==> src/rtl/iob_rr_arbiter.sv <==
// Round-robin arbiter that shares one native valid/ready slave port among N_MASTERS masters.
// The winner's request is latched for the whole transaction; priority rotates past it on completion.
module iob_rr_arbiter #(
  parameter  int N_MASTERS = 2,
  parameter  int ADDR_W    = 32,
  parameter  int DATA_W    = 32,
  localparam int GNT_W     = $clog2(N_MASTERS)
) (
  input  logic                          clk,
  input  logic                          rst,
  input  logic [N_MASTERS-1:0]          m_valid,
  input  logic [N_MASTERS*ADDR_W-1:0]   m_addr,
  input  logic [N_MASTERS*DATA_W-1:0]   m_wdata,
  input  logic [N_MASTERS*DATA_W/8-1:0] m_wstrb,
  output logic [DATA_W-1:0]             m_rdata,
  output logic [N_MASTERS-1:0]          m_ready,
  output logic                          s_valid,
  output logic [ADDR_W-1:0]             s_addr,
  output logic [DATA_W-1:0]             s_wdata,
  output logic [DATA_W/8-1:0]           s_wstrb,
  input  logic [DATA_W-1:0]             s_rdata,
  input  logic                          s_ready,
  output logic [GNT_W-1:0]              grant,
  output logic                          busy
);

  localparam int STRB_W = DATA_W / 8;

  typedef enum logic {
    ST_IDLE = 1'b0,
    ST_BUSY = 1'b1
  } state_t;

  state_t             r_state;
  state_t             w_state_nxt;
  logic [GNT_W-1:0]   r_ptr;
  logic [GNT_W-1:0]   w_ptr_nxt;
  logic [GNT_W-1:0]   r_grant;
  logic [GNT_W-1:0]   w_pick;
  logic               w_load;
  logic               w_busy;
  logic [ADDR_W-1:0]  r_s_addr;
  logic [DATA_W-1:0]  r_s_wdata;
  logic [STRB_W-1:0]  r_s_wstrb;
  int                 w_off;
  int                 w_best;

  // Winner = requester with the smallest circular distance from the priority pointer.
  // NOTE: every variable gets a default before any branch so always_comb never infers a latch.
  always_comb begin
    w_pick = r_ptr;
    w_best = N_MASTERS;
    w_off  = 0;
    for (int i = 0; i < N_MASTERS; i++) begin
      if (m_valid[i]) begin
        w_off = i - int'(r_ptr);
        if (w_off < 0) w_off = w_off + N_MASTERS;
        if (w_off < w_best) begin
          w_best = w_off;
          w_pick = GNT_W'(i);
        end
      end
    end
  end

  always_comb begin
    w_state_nxt = r_state;
    w_ptr_nxt   = r_ptr;
    case (r_state)
      ST_IDLE: begin
        if (|m_valid) w_state_nxt = ST_BUSY;
      end
      ST_BUSY: begin
        if (s_ready) begin
          w_state_nxt = ST_IDLE;
          w_ptr_nxt   = (r_grant == GNT_W'(N_MASTERS - 1)) ? '0 : r_grant + GNT_W'(1);
        end
      end
      default: w_state_nxt = ST_IDLE;
    endcase
  end

  assign w_busy = (r_state == ST_BUSY);
  assign w_load = (r_state == ST_IDLE) && (|m_valid);

  // NOTE: sequential state uses non-blocking assignments so every register samples pre-edge values.
  always_ff @(posedge clk or posedge rst) begin
    if (rst) begin
      r_state <= ST_IDLE;
      r_ptr   <= '0;
    end else begin
      r_state <= w_state_nxt;
      r_ptr   <= w_ptr_nxt;
    end
  end

  // NOTE: the latched request is reset too, so the slave port shows zeros rather than X after reset.
  always_ff @(posedge clk or posedge rst) begin
    if (rst) begin
      r_grant   <= '0;
      r_s_addr  <= '0;
      r_s_wdata <= '0;
      r_s_wstrb <= '0;
    end else if (w_load) begin
      r_grant   <= w_pick;
      r_s_addr  <= m_addr[w_pick*ADDR_W +: ADDR_W];
      r_s_wdata <= m_wdata[w_pick*DATA_W +: DATA_W];
      r_s_wstrb <= m_wstrb[w_pick*STRB_W +: STRB_W];
    end
  end

  // Completion is passed straight through to the owner in the same cycle as s_ready.
  always_comb begin
    m_ready = '0;
    for (int i = 0; i < N_MASTERS; i++) begin
      m_ready[i] = w_busy && s_ready && (r_grant == GNT_W'(i));
    end
  end

  assign m_rdata = s_rdata;
  assign s_valid = w_busy;
  assign busy    = w_busy;
  assign grant   = r_grant;
  assign s_addr  = r_s_addr;
  assign s_wdata = r_s_wdata;
  assign s_wstrb = r_s_wstrb;

endmodule

==> config.mk <==
export PLATFORM = asap7
export DESIGN_NAME = iob_rr_arbiter
export DESIGN_NICKNAME = d
export VERILOG_FILES = /design/src/rtl/iob_rr_arbiter.sv
export SDC_FILE = /design/constraint.sdc
export NUM_CORES = 1
export LEC_CHECK = 0
export BUFFER_PORTS_ARGS = -buffer_cell BUFx2_ASAP7_75t_R
export CAP_MARGIN = 10
export CORE_UTILIZATION = 42
export CORNER = TC
export CTS_CLUSTER_SIZE = 30
export DETAILED_ROUTE_END_ITERATION = 8
export PLACE_DENSITY = 0.79
export SLEW_MARGIN = 10
export SYNTH_ARGS = -nofsm -noshare
export SYNTH_HDL_FRONTEND = slang
export SYNTH_SLANG_ARGS = --single-unit
==> constraint.sdc <==
# times in ps, capacitances in fF
create_clock -name clk -period 200 [get_ports clk]
set_input_delay 30 -clock clk [delete_from_list [all_inputs] [get_ports clk]]
set_output_delay 30 -clock clk [all_outputs]
set_load 0.5 [all_outputs]
==> results.md, run 1 <==
* Status: complete, but fails checks
* Failing checks: setup timing
* Post-Place Cell Area at 80.5 sq um
* Root cell of the clock tree: BUFx4_ASAP7_75t_R
* Proportion of synthesized chip area in sequential cells at 42.3%
* Critical R2R Launch: busy
* Routed length on M3 at 879 microns
* Average detailed-routed wire length per instance at 1.88 microns
* Number of standard-cell rows in the floorplan at 45
* Max-slew violation count at 0
* Number of filler cells placed in the layout at 642
* Clock slew at reported path FFs at 21 ps
* Fraction of layout cells with a size suffix above 1 at 51.6%
* Worst flop-to-flop path endpoint: s_addr[26]
* Total CTS buffers at 9
* Antenna diode count at 0
* Largest net degree at the start of global routing at 72
* Final setup violation count at 72
* CP arrival at 208 ps
* # DRC at 0
* Dpl hpwl at 1170 microns
* Die span in y at 14.3 microns
* Sinks on the clock net at 71
* Overall die area at 205 sq um
* Iter 0 DRT Violations at 133
* Worst max-slew margin expressed relative to the limit at 60.3%
* GPL Wtd Cong at 0.577
* Detailed-route vias per instance at 6.13
* Global routing M4 resource utilization at 3.71%
* Switching fraction of total power at 35.9%
* Worst setup path category: flip-flop to primary output
* Path class of the lowest-slack min-delay path: primary input to async pin
* Part of the total power dissipated in sequential elements at 34.0%
* Cell at the slowest stage of the critical path: DFFASRHQNx1_ASAP7_75t_R
* Clock share of power at 12.4%
* Cell variety after synth at 19
* First-pass GRT wire length at 2830 microns
* Endpoint type of the worst setup path: primary output
* Remaining antenna violation count after routing at 0
* Buffer levels on the longest clock path at 2
* Largest fanout on the critical path at 3
* Overflow left after global routing at 0
* Share of async-settable or async-resettable flops after synthesis at 100%
* Worst reg-to-reg setup slack at -25 ps
* Measured slew at the worst slew-check pin at 127 ps
* Worst-Skew Late Latency at 61 ps
* Fraction of M2 tracks used by global routing at 21.0%
* M3 capacity usage during global routing at 21.3%
* Setup skew after layout at 3.10 ps
* Cell types occupying the most area after synthesis: DFFASRHQNx1_ASAP7_75t_R 42%, AOI22x1_ASAP7_75t_R 16%, AOI21x1_ASAP7_75t_R 13%, NAND2x1_ASAP7_75t_R 9.8%, BUFx12f_ASAP7_75t_R 5.4%
* Number of input and output port buffers inserted at 213
* Max-cap check violation count at 0
* Startpoint type of the worst setup path: flip-flop
* I/O Pins at 278
* CTS tree: done
* H-tree depth at 3
* Synthesis Warnings at 1
* Total power at 0.00255 W
* Share of Yosys cell area claimed by the top area cell type at 42.3%
* Dominant register cell in the synthesized netlist: DFFASRHQNx1_ASAP7_75t_R
* Global routing usage summed across all routing layers at 10.7%
* Maximum VDD drop at 6.42 mV
* Maximum clock rate at 4.20 GHz
* Library cell with the largest summed area after synthesis: DFFASRHQNx1_ASAP7_75t_R
* Worst Reg2Reg Path Length in Cells at 6
* Total detailed-routing wirelength at 1820 microns
* Area overhead of the layout relative to synthesis at 57.9%
* Cell count after synthesis at 423
* List of cells traversed by the critical path: INVx4 -> BUFx6f -> AND3x1 -> BUFx3
* Final standard cell area without fillers at 100 sq um
* Required arrival time at the worst endpoint at 170 ps
* Most heavily used metal layer in global routing: M3
* Unrepaired setup endpoints after global routing: true
* Final Worst Setup Slack at -38.2 ps
* Routed vias at 5920
* Final Hold Fails at 0
* Routed length on M4 at 206 microns
* Cell internal pwr at 0.00163 W
* Crit path time final at 238 ps
* Router iterations before antenna repair at 4
* M2 wire length at 570 microns
* Share of power burned in combinational logic at 53.7%
* Vias in the first global route at 5950
* Chip width at 14.3 microns
* Mean Syn Cell Area at 0.150 sq um
* Power per standard cell area at 25400 nW/um^2
* Final worst-path cycle share at 119%
* Core Area at 149 sq um
* Largest incremental delay on the critical path at 74 ps
* Net total in the final layout at 1044
* Starting density of the core at 42.7%
* Reported net switching power at 0.000914 W
* Post-Syn Area at 63.6 sq um
* Leakage dissipation at 75.4 nW
* Synthesis-stage register bit count at 71
## Yosys cell counts, types with 2 or more instances
cell type                count
AND3x1_ASAP7_75t_R           2
BUFx12f_ASAP7_75t_R         13
AOI21x1_ASAP7_75t_R         69
BUFx10_ASAP7_75t_R           4
DFFASRHQNx1_ASAP7_75t_R     71
MAJx2_ASAP7_75t_R            2
INVx1_ASAP7_75t_R           72
BUFx2_ASAP7_75t_R           34
AOI22x1_ASAP7_75t_R         68
BUFx4_ASAP7_75t_R            3
BUFx6f_ASAP7_75t_R           7
NAND2x1_ASAP7_75t_R         71
## stage by stage
step	setup slack (ps)	TNS, ps	hold WS, ps	cells	util, %
after floorplan	-21.8	-1447	26.8	493	-
after global placement	-16.3	-824	49.2	762	54.1
after detailed placement	-18.5	-943	50.2	762	54.1
after CTS	-40.7	-1745	3.48	934	65.6
after global routing	-47.1	-2013	2.14	966	67.4
final	-38.2	-1493	3.27	966	67.4
## cell type report
type	count	area (sq um)	area share (%)
timing repair buffer	429	37.4	37.3
sequential	71	26.9	26.8
multi-input combinational	215	25.1	25.0
inverter	74	3.31	3.30
tie	71	3.11	3.09
tap	90	2.62	2.61
clock buffer	15	1.85	1.84
clock inverter	1	0.0729	0.0726
## cell families after synthesis
logic type / after synthesis / synth area share (%)
compound gates: 140 / 28.8
fa+ha+maj: 2 / 0.413
buf+inv: 136 / 18.3
flops: 71 / 42.3
other cells: 1 / 0.0688
simple gates: 73 / 10.0
## sequential cells by signal, indices dropped and copies added, names as in the netlist
signal and cells:
busy 1, grant 1, r_ptr 1, s_wstrb 4, s_addr 32, s_wdata 32
## cells in the final DEF, fill, tap and decap left out, types with 5 or more instances in the layout
master / instances
BUFx2_ASAP7_75t_R: 350
INVx1_ASAP7_75t_R: 71
NAND2x1_ASAP7_75t_R: 71
DFFASRHQNx1_ASAP7_75t_R: 71
TIEHIx1_ASAP7_75t_R: 71
AOI21x1_ASAP7_75t_R: 69
AOI22x1_ASAP7_75t_R: 68
BUFx3_ASAP7_75t_R: 45
BUFx12f_ASAP7_75t_R: 22
BUFx4_ASAP7_75t_R: 9
BUFx6f_ASAP7_75t_R: 8
BUFx10_ASAP7_75t_R: 5
## routing by layer
layer,share of wire (%),vias up
M7,0,-
M6,0.11,0
M5,8.6,16
M4,11,186
M3,48,500
M2,31,3044
M1,-,2174
## power groups by stage
stage / logic, W / clock network, W / registers [W]
after floorplan: 0.000745 / 0 / 0.000874
after global placement: 0.00100 / 0 / 0.000890
after detailed placement: 0.00102 / 0 / 0.000896
after CTS: 0.00121 / 0.000320 / 0.000883
after global routing: 0.00143 / 0.000332 / 0.000875
final: 0.00137 / 0.000315 / 0.000865
## repair_timing
item / CTS / global route
hold buffers: 139 / 0
setup endpoints to repair: 72 / 108
gates cloned: 11 / 0
pin swaps: 18 / 24
setup buffers: 6 / 34
hold endpoints to repair: 71 / 0
gates resized for setup: 56 / 4
## critical path: cells and delay by family, from the launching register on
| family | cells | cell delay, ps |
|---|---|---|
| flops | 1 | 74 |
| simple gates | 1 | 24 |
| buf+inv | 3 | 49 |
## worst max path at each step
stage,from,to,slack [ps],cells past startpoint
after global routing,busy,m_ready[0],-47,4
after global placement,busy,s_wdata[2],-16,6
after detailed placement,busy,s_wdata[2],-18,6
after CTS,busy,m_ready[0],-41,4
final,busy,m_ready[0],-38,4
after floorplan,busy,s_addr[0],-22,6
Note: power is estimated with default switching activity, not from simulation.
==> inputs of run 2 (changes only) <==
CORE_UTILIZATION = 43   (was 42)
CTS_BUF_LIST = BUFx2_ASAP7_75t_R BUFx4_ASAP7_75t_R BUFx8_ASAP7_75t_R   (was not set)
PLACE_DENSITY = 0.8   (was 0.79)
==> run 2 against run 1 <==
  * The flow still finishes with violations (setup timing)
  * Via count rose by 0.52%
  * Fmax fell by 0.80%
  * Critical path depth did not move
  * Cell count rose by 0.72%
  * Sequential cell count did not move
==> results.md, run 2 (same netlist as run 1, synthesis figures left out) <==
* Final core area utilization at 69.8%
* Router iterations before antenna repair at 4
* Detailed-route vias per instance at 6.12
* List of cells traversed by the critical path: INVx4 -> BUFx6f -> AND3x1 -> BUFx3
* Final Hold Fails at 0
* CP top delay family: flip-flops
* GPL Wtd Cong at 0.570
* Leakage dissipation at 74.9 nW
* Net total in the final layout at 1053
* Root cell of the clock tree: BUFx4_ASAP7_75t_R
* Maximum VDD drop at 6.96 mV
* Total detailed-routing wirelength at 1810 microns
* Final worst-path cycle share at 120%
* Number of standard-cell rows in the floorplan at 44
* Average detailed-routed wire length per instance at 1.86 microns
* Power per standard cell area at 25000 nW/um^2
* CP arrival at 210 ps
* Global routing usage summed across all routing layers at 10.6%
* Iter 0 DRT Violations at 102
* Worst-Skew Late Latency at 62 ps
* Largest fanout on the critical path at 3
* Max-slew violation count at 0
* Startpoint type of the worst setup path: flip-flop
* Worst max-slew margin expressed relative to the limit at 60.6%
* Dpl hpwl at 1160 microns
* Buffer levels on the longest clock path at 2
* CTS tree: done
* Vias in the first global route at 5895
* Clock slew at reported path FFs at 26 ps
* Final setup violation count at 73
* Starting density of the core at 44.2%
* Maximum clock rate at 4.16 GHz
* Most frequent cells in the layout: 346 x BUFx2_ASAP7_75t_R, 71 x NAND2x1_ASAP7_75t_R, 71 x DFFASRHQNx1_ASAP7_75t_R, 71 x TIEHIx1_ASAP7_75t_R, 70 x INVx1_ASAP7_75t_R
* Number of input and output port buffers inserted at 213
* Failing checks: setup timing
* Overflow left after global routing at 0
* Antenna diode count at 0
* Core Area at 144 sq um
* Area overhead of the layout relative to synthesis at 57.8%
* Status: complete, but fails checks
* Path class of the lowest-slack min-delay path: primary input to flip-flop
* Total CTS buffers at 9
* Max-cap check violation count at 0
* I/O Pins at 278
* Routed vias at 5951
* Sinks on the clock net at 71
* Fraction of layout cells with a size suffix above 1 at 52.2%
* Setup skew after layout at 4.17 ps
* Largest incremental delay on the critical path at 74 ps
* Unrepaired setup endpoints after global routing: true
* Die span in y at 14.2 microns
* Final Worst Setup Slack at -40.1 ps
* Measured slew at the worst slew-check pin at 126 ps
* Endpoint type of the worst setup path: primary output
* H-tree depth at 3
* # DRC at 0
* Chip width at 14.2 microns
* Largest net degree at the start of global routing at 72
* Cell at the slowest stage of the critical path: DFFASRHQNx1_ASAP7_75t_R
* Required arrival time at the worst endpoint at 170 ps
* Most common cell after layout, fill and taps aside: BUFx2_ASAP7_75t_R
* Worst setup path category: flip-flop to primary output
* First-pass GRT wire length at 2730 microns
* Total power at 0.00251 W
* Overall die area at 200 sq um
* Remaining antenna violation count after routing at 0
* Crit path time final at 240 ps
* Sum of buffers and inverters on the critical path at 3
-- run 2: cell count changes in the layout (fill, tap and decap cells not counted), sizes merged --
cell	delta
INV	+5
BUF	+4
-- run 2: worst min-delay path: stages --
cell	delay [ps]
BUFx2_ASAP7_75t_R	15
BUFx2_ASAP7_75t_R	18
AOI21x1_ASAP7_75t_R	11
AOI22x1_ASAP7_75t_R	10
-- run 2: stage by stage --
step | setup slack, ps | cells | instance area, sq um | setup TNS [ps] | hold slack [ps]
final | -40.1 | 973 | 100 | -1420 | 3.46
after global routing | -48.4 | 973 | 100 | -1834 | 0.852
after CTS | -40.2 | 937 | 97.1 | -1335 | 2.04
after detailed placement | -22.4 | 762 | 80.4 | -1156 | 49.5
after global placement | -18.5 | 762 | 80.4 | -994 | 48.7
after floorplan | -21.8 | 493 | 66.6 | -1447 | 26.8
-- run 2: per-layer routing --
metal / global-route usage, % / vias to the layer above / routed length, microns
M6: 0.131 / 0 / 1
M2: 20.8 / 3090 / 532
M1: - / 2192 / -
M5: 4.92 / 10 / 139
M4: 3.52 / 164 / 204
M3: 22.7 / 495 / 933
M7: 0 / - / 0
-- run 2: area by class of cell --
class / instances / area [sq um]
inverters: 74 / 3.32
fillers: 563 / 43.4
flip-flops and latches: 71 / 26.9
repair buffers: 438 / 37.9
tie cells: 71 / 3.11
clock inverters: 6 / 0.437
clock buffers: 10 / 0.991
multi-input cells: 215 / 25.1
well taps: 88 / 2.57
-- run 2: worst paths after layout --
| check | end | cells past startpoint | startpoint | slack [ps] |
|---|---|---|---|---|
| max | m_ready[0] | 4 | busy | -40 |
| min | s_wdata[23] | 4 | m_wdata[23] | 3 |
| max reg2reg | s_addr[17] | 6 | busy | -27 |
| min reg2reg | s_wdata[10] | 1 | s_wdata[10] | 56 |
| max in group asynchronous | s_addr[14] | 4 | rst | 139 |
| min in group asynchronous | s_addr[5] | 4 | rst | 17 |
-- run 2: power breakdown --
part | internal (W) | leakage (nW) | switching (W)
sequential | 0.000721 | 13.2 | 0.000144
clock | 0.0000975 | 1.60 | 0.000155
combinational | 0.000756 | 60.0 | 0.000638
total | 0.00157 | 74.9 | 0.000936
-- run 2: what timing repair did --
action | in CTS | in global routing
endpoints found under the setup margin | 73 | 113
cloned | 10 | 1
gates resized for setup | 59 | 10
pin swaps | 23 | 24
setup buffers | 10 | 37
endpoints found under the hold margin | 72 | 0
hold buffers | 139 | 0
==> inputs of run 3 (changes only) <==
SKIP_CTS_REPAIR_TIMING = 1   (was not set)
==> run 3 against run 2 <==
  * The flow still finishes with violations (setup timing)
  * Fmax fell by 0.18%
  * Core utilization fell by 0.59 points
  * Cell count fell by 1.1%
  * Register-to-register slack got worse by 4 ps
  * Via count fell by 2.7%
==> results.md, run 3 (same netlist as run 1, synthesis figures left out) <==
* Status: complete, but fails checks
* Failing checks: setup timing
* Dpl hpwl at 1160 microns
* Number of input and output port buffers inserted at 213
* GPL Wtd Cong at 0.570
* Core Area at 144 sq um
* Routed length on M3 at 914 microns
* Average detailed-routed wire length per instance at 1.84 microns
* Maximum VDD drop at 7.07 mV
* Crit path time final at 241 ps
* CP arrival at 211 ps
* Max-slew violation count at 0
* Startpoint of the tightest hold check path: m_wdata[23]
* Global routing usage summed across all routing layers at 8.74%
* Multi-input logic area at 25.1 sq um
* Worst setup path startpoint: busy
* Max-cap check violation count at 0
* Vias in the first global route at 4965
* M2 wire length at 513 microns
* Total CTS buffers at 9
* Chip width at 14.2 microns
* Startpoint type of the worst setup path: flip-flop
* Final setup violation count at 74
* Buffer levels on the longest clock path at 2
* Hold worst-path end: s_wdata[23]
* Unrepaired setup endpoints after global routing: true
* Final Hold Fails at 0
* Remaining antenna violation count after routing at 0
* Worst setup path category: flip-flop to primary output
* Number of filler cells placed in the layout at 573
* Number of standard-cell rows in the floorplan at 44
* Most common cell after layout, fill and taps aside: BUFx2_ASAP7_75t_R
* Starting density of the core at 44.2%
* Worst reg-to-reg setup slack at -31 ps
* Final Worst Setup Slack at -40.6 ps
* H-tree depth at 3
* Worst Reg2Reg Path Length in Cells at 7
* Worst max-slew margin expressed relative to the limit at 57.7%
* Net total in the final layout at 1042
* Routed length on M4 at 202 microns
* Most frequent cells in the layout: 347 x BUFx2_ASAP7_75t_R, 71 x INVx1_ASAP7_75t_R, 71 x NAND2x1_ASAP7_75t_R, 71 x DFFASRHQNx1_ASAP7_75t_R, 71 x TIEHIx1_ASAP7_75t_R
* Overflow left after global routing at 0
* Largest net degree at the start of global routing at 72
* Iter 0 DRT Violations at 98
* CTS tree: done
* Routed vias at 5793
* Total power at 0.00246 W
* # DRC at 0
* Path class of the lowest-slack min-delay path: primary input to flip-flop
* Final worst-path cycle share at 120%
* Endpoint type of the worst setup path: primary output
* Required arrival time at the worst endpoint at 170 ps
* Overall die area at 200 sq um
* Measured slew at the worst slew-check pin at 136 ps
* Power per standard cell area at 24700 nW/um^2
* Maximum clock rate at 4.16 GHz
* Fraction of layout cells with a size suffix above 1 at 51.5%
* Clock slew at reported path FFs at 26 ps
* Final core area utilization at 69.2%
* Hold_ws at 3.34 ps
* Router iterations before antenna repair at 4
* Area occupied by registers at 26.9 sq um
* Die span in y at 14.2 microns
* Antenna diode count at 0
* Leakage dissipation at 74.0 nW
* Largest fanout on the critical path at 4
* Total detailed-routing wirelength at 1770 microns
* Critical R2R Launch: busy
* Number of cells on the worst hold path at 4
* Worst-Skew Late Latency at 62 ps
* I/O Pins at 278
* Area overhead of the layout relative to synthesis at 56.5%
* Detailed-route vias per instance at 6.02
* Worst flop-to-flop path endpoint: s_wdata[1]
* Setup skew after layout at 3.64 ps
* Sinks on the clock net at 71
* Root cell of the clock tree: BUFx4_ASAP7_75t_R
* First-pass GRT wire length at 2240 microns
-- run 3: cell types whose count changed in the layout (fill, tap and decap cells not counted), sizes merged --
| cell | change |
|---|---|
| BUF | -11 |
-- run 3: worst max path at each step --
| stage | to | slack (ps) | cells after the start |
|---|---|---|---|
| after floorplan | s_addr[0] | -22 | 6 |
| after global placement | s_wdata[27] | -18 | 6 |
| after detailed placement | s_addr[4] | -22 | 6 |
| after CTS | m_ready[1] | -56 | 4 |
| after global routing | m_ready[0] | -50 | 4 |
| final | m_ready[0] | -41 | 4 |
-- run 3: through the flow --
| step | setup TNS, ps | std cells | instance area [sq um] | worst slack [ps] |
|---|---|---|---|---|
| finish | -1636 | 962 | 99.5 | -40.6 |
| global route | -2157 | 962 | 99.5 | -49.6 |
| CTS | -1160 | 778 | 81.8 | -56.3 |
| detailed placement | -1156 | 762 | 80.4 | -22.4 |
| global placement | -994 | 762 | 80.4 | -18.5 |
| floorplan | -1447 | 493 | 66.6 | -21.8 |
-- run 3: cell type report --
cell class | instances | area share [%]
well taps | 88 | 2.58
tie cells | 71 | 3.12
inverters | 74 | 3.33
flip-flops and latches | 71 | 27.1
clock inverters | 6 | 0.440
repair buffers | 427 | 37.3
clock buffers | 10 | 0.997
multi-input cells | 215 | 25.2
-- run 3: critical path, cell delays in order (launching register included) --
cell	delay, ps
DFFASRHQNx1_ASAP7_75t_R	74
INVx4_ASAP7_75t_R	13
BUFx6f_ASAP7_75t_R	18
AND3x1_ASAP7_75t_R	24
BUFx3_ASAP7_75t_R	18
-- run 3: power by group --
group | switching (W) | internal [W]
clock network | 0.000154 | 0.0000975
logic | 0.000617 | 0.000721
registers | 0.000148 | 0.000721
-- run 3: per-layer routing --
metal | up-vias | GRT usage, % | part of all wire [%]
M7 | - | 0 | 0
M5 | 10 | 5.53 | 7.6
M4 | 175 | 3.34 | 11
M6 | 0 | 0.131 | 0.057
M3 | 454 | 16.7 | 52
M1 | 2170 | - | -
M2 | 2984 | 17.7 | 29
